<file path="src/rtl/burst_seq_pkg.sv">
// Shared types and constants for the burst sequencer.
// State encoding, control bit indices and status word layout.
package burst_seq_pkg;

   typedef enum logic [1:0] {
      IDLE = 2'd0,
      HIGH = 2'd1,
      LOW  = 2'd2
   } state_t;

   localparam int CTL_EN       = 0;
   localparam int CTL_SW_TRIG  = 1;
   localparam int CTL_EXT_EN   = 2;
   localparam int CTL_EXT_FALL = 3;

   localparam int ST_BUSY      = 15;
   localparam int ST_ABORT     = 14;
   localparam int ST_STATE_MSB = 13;
   localparam int ST_STATE_LSB = 12;

endpackage

</file>
<file path="src/rtl/burst_sequencer_trig_sync_edge.sv">
// Multi-flop synchroniser followed by a rise/fall edge detector.
// Clears to 0, so a level held through reset reads as a rising edge.
module trig_sync_edge #(
   parameter int STAGES = 2
) (
   input  logic clk,
   input  logic rst_n,
   input  logic d,
   output logic rise,
   output logic fall
);

   logic [STAGES-1:0] sync_q;
   logic              prev_q;

   always_ff @(posedge clk) begin
      if (!rst_n) begin
         sync_q <= '0;
         prev_q <= 1'b0;
      end else begin
         sync_q <= {sync_q[STAGES-2:0], d};
         prev_q <= sync_q[STAGES-1];
      end
   end

   assign rise = sync_q[STAGES-1] & ~prev_q;
   assign fall = ~sync_q[STAGES-1] & prev_q;

endmodule

</file>
<file path="src/rtl/burst_sequencer.sv">
// Gated high/low pulse train generator driven by the FX2 register bank.
// Config is shadowed at burst start; triggers while busy are dropped.
module burst_sequencer
   import burst_seq_pkg::*;
#(
   parameter int CNT_W       = 32,
   parameter int SYNC_STAGES = 2
) (
   input  logic             clk,
   input  logic             rst_n,
   input  logic [15:0]      control_reg,
   input  logic [CNT_W-1:0] conf_1_reg,
   input  logic [CNT_W-1:0] conf_2_reg,
   input  logic [CNT_W-1:0] conf_3_reg,
   input  logic             ext_trig,
   output logic             pulse_out,
   output logic             busy,
   output logic             done,
   output logic [CNT_W-1:0] cycles_done,
   output logic [15:0]      status_reg
);

   localparam logic [CNT_W-1:0] ONE = CNT_W'(1);

   state_t           state_q, state_n;
   logic [CNT_W-1:0] cnt_q, cnt_n;
   logic [CNT_W-1:0] hi_s, hi_n;
   logic [CNT_W-1:0] lo_s, lo_n;
   logic [CNT_W-1:0] n_s, n_n;
   logic [CNT_W-1:0] cyc_q, cyc_n, cyc_inc;
   logic [CNT_W-1:0] hi_c, lo_c;
   logic             aborted_q, aborted_n;
   logic             pulse_q, done_q, done_n;
   logic             en, sw_rise, ext_rise, ext_fall;
   logic             ext_edge, start;
   logic             unused_sw_fall;
   logic             unused_ctl;

   trig_sync_edge #(.STAGES(SYNC_STAGES)) u_sw (
      .clk  (clk),
      .rst_n(rst_n),
      .d    (control_reg[CTL_SW_TRIG]),
      .rise (sw_rise),
      .fall (unused_sw_fall)
   );

   trig_sync_edge #(.STAGES(SYNC_STAGES)) u_ext (
      .clk  (clk),
      .rst_n(rst_n),
      .d    (ext_trig),
      .rise (ext_rise),
      .fall (ext_fall)
   );

   assign unused_ctl = ^control_reg[15:4];
   assign en         = control_reg[CTL_EN];
   assign ext_edge   = control_reg[CTL_EXT_EN] &
                       (control_reg[CTL_EXT_FALL] ? ext_fall : ext_rise);
   assign start      = en & (sw_rise | ext_edge);

   // A zero phase length still produces one cycle
   assign hi_c    = (conf_1_reg == '0) ? ONE : conf_1_reg;
   assign lo_c    = (conf_2_reg == '0) ? ONE : conf_2_reg;
   assign cyc_inc = cyc_q + ONE;

   always_ff @(posedge clk) begin
      if (!rst_n) begin
         state_q   <= IDLE;
         cnt_q     <= '0;
         hi_s      <= '0;
         lo_s      <= '0;
         n_s       <= '0;
         cyc_q     <= '0;
         aborted_q <= 1'b0;
         pulse_q   <= 1'b0;
         done_q    <= 1'b0;
      end else begin
         state_q   <= state_n;
         cnt_q     <= cnt_n;
         hi_s      <= hi_n;
         lo_s      <= lo_n;
         n_s       <= n_n;
         cyc_q     <= cyc_n;
         aborted_q <= aborted_n;
         pulse_q   <= (state_n == HIGH);
         done_q    <= done_n;
      end
   end

   always_comb begin
      state_n   = state_q;
      cnt_n     = cnt_q;
      hi_n      = hi_s;
      lo_n      = lo_s;
      n_n       = n_s;
      cyc_n     = cyc_q;
      aborted_n = aborted_q;
      done_n    = 1'b0;
      unique case (state_q)
         IDLE: begin
            if (start) begin
               hi_n      = hi_c;
               lo_n      = lo_c;
               n_n       = conf_3_reg;
               cnt_n     = hi_c - ONE;
               cyc_n     = '0;
               aborted_n = 1'b0;
               state_n   = HIGH;
            end
         end
         HIGH: begin
            if (!en) begin
               aborted_n = 1'b1;
               state_n   = IDLE;
            end else if (cnt_q != '0) begin
               cnt_n = cnt_q - ONE;
            end else begin
               cnt_n   = lo_s - ONE;
               state_n = LOW;
            end
         end
         LOW: begin
            if (!en) begin
               aborted_n = 1'b1;
               state_n   = IDLE;
            end else if (cnt_q != '0) begin
               cnt_n = cnt_q - ONE;
            end else begin
               cyc_n = cyc_inc;
               if (n_s != '0 && cyc_inc == n_s) begin
                  done_n  = 1'b1;
                  state_n = IDLE;
               end else begin
                  cnt_n   = hi_s - ONE;
                  state_n = HIGH;
               end
            end
         end
         default: state_n = IDLE;
      endcase
   end

   always_comb begin
      busy        = (state_q != IDLE);
      pulse_out   = pulse_q;
      done        = done_q;
      cycles_done = cyc_q;
      status_reg  = '0;
      status_reg[ST_BUSY]  = busy;
      status_reg[ST_ABORT] = aborted_q;
      status_reg[ST_STATE_MSB:ST_STATE_LSB] = state_q;
   end

endmodule

</file>
<file path="config.mk">
export PLATFORM = ihp-sg13g2
export DESIGN_NAME = burst_sequencer
export DESIGN_NICKNAME = d
export VERILOG_FILES = /design/src/rtl/burst_seq_pkg.sv /design/src/rtl/burst_sequencer_trig_sync_edge.sv /design/src/rtl/burst_sequencer.sv
export SDC_FILE = /design/constraint.sdc
export NUM_CORES = 1
export LEC_CHECK = 0
export BUFFER_PORTS_ARGS = -buffer_cell sg13g2_buf_4
export CORE_MARGIN = 20
export CORE_UTILIZATION = 30
export CTS_CLUSTER_DIAMETER = 150
export CTS_CLUSTER_SIZE = 8
export DETAILED_ROUTE_END_ITERATION = 8
export PLACE_DENSITY = 0.53
export SYNTH_ARGS = -nofsm -noshare
export SYNTH_HDL_FRONTEND = slang
export SYNTH_SLANG_ARGS = --single-unit
</file>
<file path="constraint.sdc">
create_clock -name clk -period 2.3 [get_ports clk]
set_input_delay 0.23 -clock clk [delete_from_list [all_inputs] [get_ports clk]]
set_output_delay 0.23 -clock clk [all_outputs]
set_load 0.1 [all_outputs]
</file>
==> metrics.txt, run 1 <==
Finish-stage setup viols 0; crit share post-route 98.4%; total power draw 0.00846 W; # diodes 0; io pins 166; CORE AREA 71500 sq um; clk sinks 170; area leader, netlist dfrbpq_1; synthesized flop and latch total 170; max-fanout violation count 1; Starting Density 30.7%; Routed Antenna Nets 0; RSZ-0062 raised after global routing true; xor/xnor cell area share of the yosys netlist 7.47%; most used cell, CP buf_1; Synth Flop Type dfrbpq_1; vias in the first global route 12500; H-tree levels 5; relative slew slack 83.5%; Die Area 96400 sq um; Synth Instances 1563; combinational family with the most area after synthesis simple AND/OR/NAND/NOR gates; post-synthesis mux area share 0.579%; initial antenna violation count 0; I/O Buffers 141; Compound-Gate Fraction of Synth Area 16.8%; synth top area cells dfrbpq_1 38%, a21oi_1 6.2%, nand2b_1 5.3%; Worst-path clk slew 30 ps; Die W 310 microns; global-route wire length before repair 86.4 mm; critical path arrival 2500 ps; dpl hpwl 45.4 mm; CTS tree built; share of layout cells above drive strength 1 12.5%; RePlAce Congestion 0.539; outcome complete, but fails checks; failing checks max-fanout violations; simple-gate share of the synthesized area 29.4%; setup slack at placement -63.2 ps; total global routing overflow 0; # Taps 0; Netlist Area Pre-Place 22000 sq um; Reg2Reg Depth 22; Synth cell types 35; drt total wl 57.5 mm; Worst Hold Path Cells 3; final setup TNS 0 ps; sequential share of the synthesized area 37.9%; top cells by count, synth 170 x dfrbpq_1, 149 x a21oi_1, 146 x nand2_1, 129 x nand2b_1, 109 x buf_1; crit path cell chain nand4_1 > buf_2 > buf_1 > buf_1 > buf_1 > buf_1 > buf_1 > buf_1 > buf_1 > buf_1 > buf_1 > nor3_1 > nand4_1 > nand2_1 > nor4_2 > and4_2 > nand3_1 > o21ai_1 > buf_2 > buf_8 > buf_8 > a221oi_1; Fin. Hold Viols 0; Worst path slowest cell dfrbpq_2; Clk Latency, worst-skew pair 390 ps; fin worst setup slack 36.6 ps; router iterations before antenna repair 5; Worst-Margin Slew 413 ps; P&R area growth vs syn 30.5%; drt wl/cell 27.6 microns; Synth top area share 37.9%; die height 310 microns; Avg Cell Area, Syn 14.0 sq um; VDD IR max 0.00622 V; Crit path required time 2540 ps; WS Path Type flip-flop to flip-flop; TritonCTS Buffers 49; shortest period the worst path allows 2260 ps; Worst setup SP type flip-flop; Final nets 2185; DRC viols 0; crit path max fanout 7; vias per inst 5.87; largest net degree at the start of global routing 17; GRT Total Usage 7.69%; Max Fclk 442 MHz; CP peak stage delay 200 ps; Pleak 2830 nW; fin. max-slew vios 0; clk root buf buf_8; Worst Hold Class input pin to flip-flop; maxcap violations 0; Synth Warn # 1; Iter 0 DRT Violations 664; row count 70; Worst Skew 12.1 ps; most used standard cell by instance count after synthesis dfrbpq_1; via count 12200; Crit. End Element flip-flop; pwr dens 295 nW/um^2; clock buffer depth 3
layout by cell type (no fill, tap or decap), drive strengths merged, types with 33 or more instances in the layout:
cell | netlist | routed
buf | 157 | 412
tiehi | 1 | 170
dfrbpq | 170 | 170
a21oi | 149 | 149
nand2 | 147 | 147
nand2b | 129 | 129
o21ai | 88 | 88
nor2 | 88 | 88
xnor2 | 74 | 74
dlygate4sd3 | 0 | 72
inv | 60 | 70
nor3 | 58 | 58
a22oi | 55 | 55
nor4 | 53 | 53
a221oi | 45 | 45
nand4 | 39 | 39
xor2 | 39 | 39
and2 | 33 | 33
metrics by stage:
step	hold slack [ps]	utilization, %	std cells	instance area [sq um]
after floorplan	249	-	1743	23300
after global placement	251	35.7	1922	25500
after detailed placement	251	35.7	1923	25600
after CTS	0.948	39.6	2060	28300
after global routing	2.08	40.1	2080	28600
final	31.8	40.1	2080	28600
logic make-up after synthesis:
kind of cell | count (synthesis)
compound gates | 359
xor+xnor | 113
buf+inv | 217
flops | 170
mux | 7
other cells | 2
simple gates | 695
layer usage:
metal	share of wire [%]	wire, microns	track usage, %
Metal5	0.061	35	0
Metal4	2.0	1160	0.0351
Metal3	48	27400	13.4
Metal2	50	28900	17.7
worst max-delay path, delay by kind of cell (launching register included):
family	cells	cell delay, ps
buf+inv	13	970
simple gates	7	710
compound gates	2	230
flops	1	200
registers in the layout, indices dropped and copies added, names as in the netlist:
register and count:
u_ext.sync_q 2, u_sw.prev_q 1, lo_s 32, u_sw.sync_q 2, n_s 32, hi_s 32
cnt_q 32, u_ext.prev_q 1, cycles_done 32, state_q 2, done 1, aborted_q 1
final cells by class:
type	count	area [sq um]
clock buffer	51	1520
timing repair buffer	433	5110
inverter	60	327
fill	4554	42900
clock inverter	10	54.4
multi-input combinational	1174	12000
tie	182	1320
sequential	170	8350
what timing repair did:
| action | CTS | global route |
|---|---|---|
| setup buffers | 8 | 16 |
| hold buffers | 68 | 4 |
| resized for setup | 4 | 22 |
| pin swaps | 4 | 42 |
| endpoints found under the setup margin | 24 | 46 |
| hold endpoints to repair | 69 | 4 |
path summary, 6_finish.rpt:
| path | end | startpoint | slack (ps) |
|---|---|---|---|
| worst max-delay path | cnt_q[10] | cycles_done[8] | 40 |
| worst min-delay path | n_s[30] | conf_3_reg[30] | 30 |
| worst max register to register | cnt_q[10] | cycles_done[8] | 40 |
| worst min register to register | u_sw.sync_q[1] | u_sw.sync_q[0] | 260 |
where the power goes:
part / internal (W) / switching (W)
sequential: 0.00411 / 0.0000535
combinational: 0.000532 / 0.000620
clock: 0.00209 / 0.00105
total: 0.00673 / 0.00173
Power figures use the tool's default switching activity.
==> run 2, diff against run 1 <==
clock period = 2.4 ns   (was 2.3 ns; I/O delays follow)
==> run 2 against run 1 <==
First-iteration DRC count down 3.3%. Highest routed layer unchanged. Critical path type unchanged. The run still ends with max-fanout violations unresolved. Largest power group unchanged. Clock skew grew 0.58 ps. Final cell count is 3.6% lower. Total power down 5.0%. Via count shrank 0.97%. Wire length fell by 1.6%. Utilization fell by 1.3 points. Count of clock-buffer cells in the layout is 2 lower. Clock power down 5%.
==> metrics.txt, run 2 (synthesis gave the netlist of run 1 again) <==
relative slew slack 84.4% (was 83.5%); pwr dens 290 nW/um^2 (was 295 nW/um^2); WS Path Type flip-flop to flip-flop (unchanged); most common cell after layout, fill and taps aside tiehi (was buf_1); clk sinks 170 (unchanged); max-fanout violation count 1 (unchanged); crit path max fanout 8 (was 7); global-route wire length before repair 85.6 mm (was 86.4 mm); Die W 310 microns (unchanged); Worst Setup SP cycles_done[12] (was cycles_done[8]); CORE AREA 71500 sq um (unchanged); Pleak 2860 nW (was 2830 nW); # Taps 0 (unchanged); row count 70 (unchanged); Final nets 2113 (was 2185); via count 12100 (was 12200); Iter 0 DRT Violations 642 (was 664); CTS tree built (unchanged); Max Fclk 444 MHz (was 442 MHz); drt wl/cell 28.2 microns (was 27.6 microns); H-tree levels 5 (unchanged); RePlAce Congestion 0.541 (was 0.539); DRC viols 0 (unchanged); Crit. End Element flip-flop (unchanged); vias in the first global route 12400 (was 12500); total global routing overflow 0 (unchanged); crit path cell chain and4_1 > buf_1 > nand3_1 > nor4_1 > or4_1 > and4_1 > nand4_1 > nor4_2 > o21ai_1 > buf_4 > buf_4 > a221oi_1 (was nand4_1 > buf_2 > buf_1 > buf_1 > buf_1 > buf_1 > buf_1 > buf_1 > buf_1 > buf_1 > buf_1 > nor3_1 > nand4_1 > nand2_1 > nor4_2 > and4_2 > nand3_1 > o21ai_1 > buf_2 > buf_8 > buf_8 > a221oi_1); largest net degree at the start of global routing 17 (unchanged); fin. max-slew vios 0 (unchanged); Post-DP Area 25400 sq um (was 25600 sq um); Worst R2R End cnt_q[1] (was cnt_q[10]); Finish-stage setup viols 0 (unchanged); Die Area 96400 sq um (unchanged); outcome complete, but fails checks (unchanged); power share of the clock group 37.3% (was 37.2%); Worst path slowest cell and4_1 (was dfrbpq_2); NetSw 0.00164 W (was 0.00173 W); fin worst setup slack 146 ps (was 36.6 ps); RR Startpoint cycles_done[12] (was cycles_done[8]); VDD IR max 0.00493 V (was 0.00622 V); Worst setup SP type flip-flop (unchanged); Worst Hold Class input pin to flip-flop (unchanged); Clk Latency, worst-skew pair 390 ps (about the same); drt total wl 56.6 mm (was 57.5 mm); Routed Antenna Nets 0 (unchanged); die height 310 microns (unchanged); crit share post-route 93.9% (was 98.4%); clock buffer depth 3 (unchanged); Worst Hold Launch conf_3_reg[27] (was conf_3_reg[30]); design area 27700 sq um (was 28600 sq um); Worst Hold Path Cells 3 (unchanged); I/O Buffers 141 (unchanged); sw frac 20.4% (about the same); vias per inst 6.03 (was 5.87); Crit path required time 2640 ps (was 2540 ps); Reg2Reg Depth 12 (was 22); shortest period the worst path allows 2250 ps (was 2260 ps); Worst-path clk slew 30 ps (about the same); register share of total power 49.6% (was 49.2%); Comb pwr share 13.1% (was 13.6%); internal power 0.00640 W (was 0.00673 W); router iterations before antenna repair 5 (unchanged); P&R area growth vs syn 26.2% (was 30.5%); Post-Place Cells 1902 (was 1923); final setup TNS 0 ps (unchanged); critical path arrival 2490 ps (was 2500 ps); fin cells 2006 (was 2080); Worst Skew 12.7 ps (was 12.1 ps); commonest cells after routing, fill and taps aside 170 x tiehi, 167 x dfrbpq_1, 151 x buf_1 (was 186 x buf_1, 170 x tiehi, 158 x dfrbpq_1); clk root buf buf_8 (unchanged); Reg2Reg Setup Slack 150 ps (was 40 ps); CP peak stage delay 280 ps (was 200 ps); Starting Density 30.7% (unchanged); Min Hold Slack 28.4 ps (was 31.8 ps); fill count 4671 (was 4554); GRT Total Usage 7.58% (was 7.69%); Hold Crit Endpoint n_s[27] (was n_s[30]); setup slack at placement 22.7 ps (was -63.2 ps); share of layout cells above drive strength 1 11.8% (was 12.5%); Worst-Margin Slew 392 ps (was 413 ps); TritonCTS Buffers 49 (unchanged); failing checks max-fanout violations (unchanged); maxcap violations 0 (unchanged); dpl hpwl 44.8 mm (was 45.4 mm); initial antenna violation count 0 (unchanged); io pins 166 (unchanged); # diodes 0 (unchanged); Fin. Hold Viols 0 (unchanged)
-- run 2: changes by cell type in the layout (fill, tap and decap cells not counted), moves of 2 or more --
cell	delta
and4_1	+3
buf_8	-4
buf_1	-35
nand2_1	+2
dfrbpq_2	-9
dfrbpq_1	+9
nand2_2	-2
buf_4	-4
and4_2	-3
dlygate4sd3_1	-31
-- run 2: worst max-delay path, delay by kind of cell, from the launching register on --
family	cells	cell delay, ps
DFF	1	250
and+or+nand+nor	7	1260
buffers and inverters	3	360
AOI/OAI and AO/OA	2	240
-- run 2: area by class of cell --
cell class	instances	area, sq um	area share [%]
Clock buffer	49	1500	5.43
Timing Repair Buffer	361	4210	15.2
Tie cell	182	1320	4.77
Inverter	60	327	1.18
Multi-Input combinational cell	1174	11900	43.1
Sequential cell	170	8330	30.1
Clock inverter	10	54.4	0.197
-- run 2: per-stage QoR --
| step | power [W] | utilization, % |
|---|---|---|
| after floorplan | 0.00470 | - |
| after global placement | 0.00502 | 35.5 |
| after detailed placement | 0.00503 | 35.5 |
| after CTS | 0.00809 | 38.5 |
| after global routing | 0.00835 | 38.7 |
| final | 0.00804 | 38.7 |
-- run 2: timing repair --
item                       4_1_cts  5_1_grt
hold buffers                    36        5
setup buffers                    0        4
hold endpoints to repair        37        5
gates resized for setup          0       10
pin swaps                        2       11
setup endpoints to repair        2       31
-- run 2: worst max-delay path by stage --
stage | endpoint | slack (ps) | cells past startpoint
detailed placement | cnt_q[1] | 20 | 13
floorplan | cnt_q[0] | 10 | 14
finish | cnt_q[1] | 150 | 12
global route | cnt_q[18] | -20 | 14
CTS | cnt_q[1] | 20 | 13
global placement | cnt_q[10] | 70 | 13
-- run 2: per-layer routing --
metal   wire length, microns  up-vias  track usage [%]  share of wire [%]
Metal5                    98        -           0.0387               0.17
Metal4                  1550        4           0.0176                2.7
Metal3                 26900      257             13.1                 48
Metal2                 28000     5564             17.6                 49
Metal1                     -     6262                -                  -
-- run 2: power by group through the flow --
stage / Sequential [W] / Combinational [W] / Clock (W)
after floorplan: 0.00400 / 0.000692 / 0
final: 0.00399 / 0.00105 / 0.00300
after global placement: 0.00402 / 0.000996 / 0
after CTS: 0.00399 / 0.00104 / 0.00306
after detailed placement: 0.00402 / 0.00100 / 0
after global routing: 0.00399 / 0.00117 / 0.00319
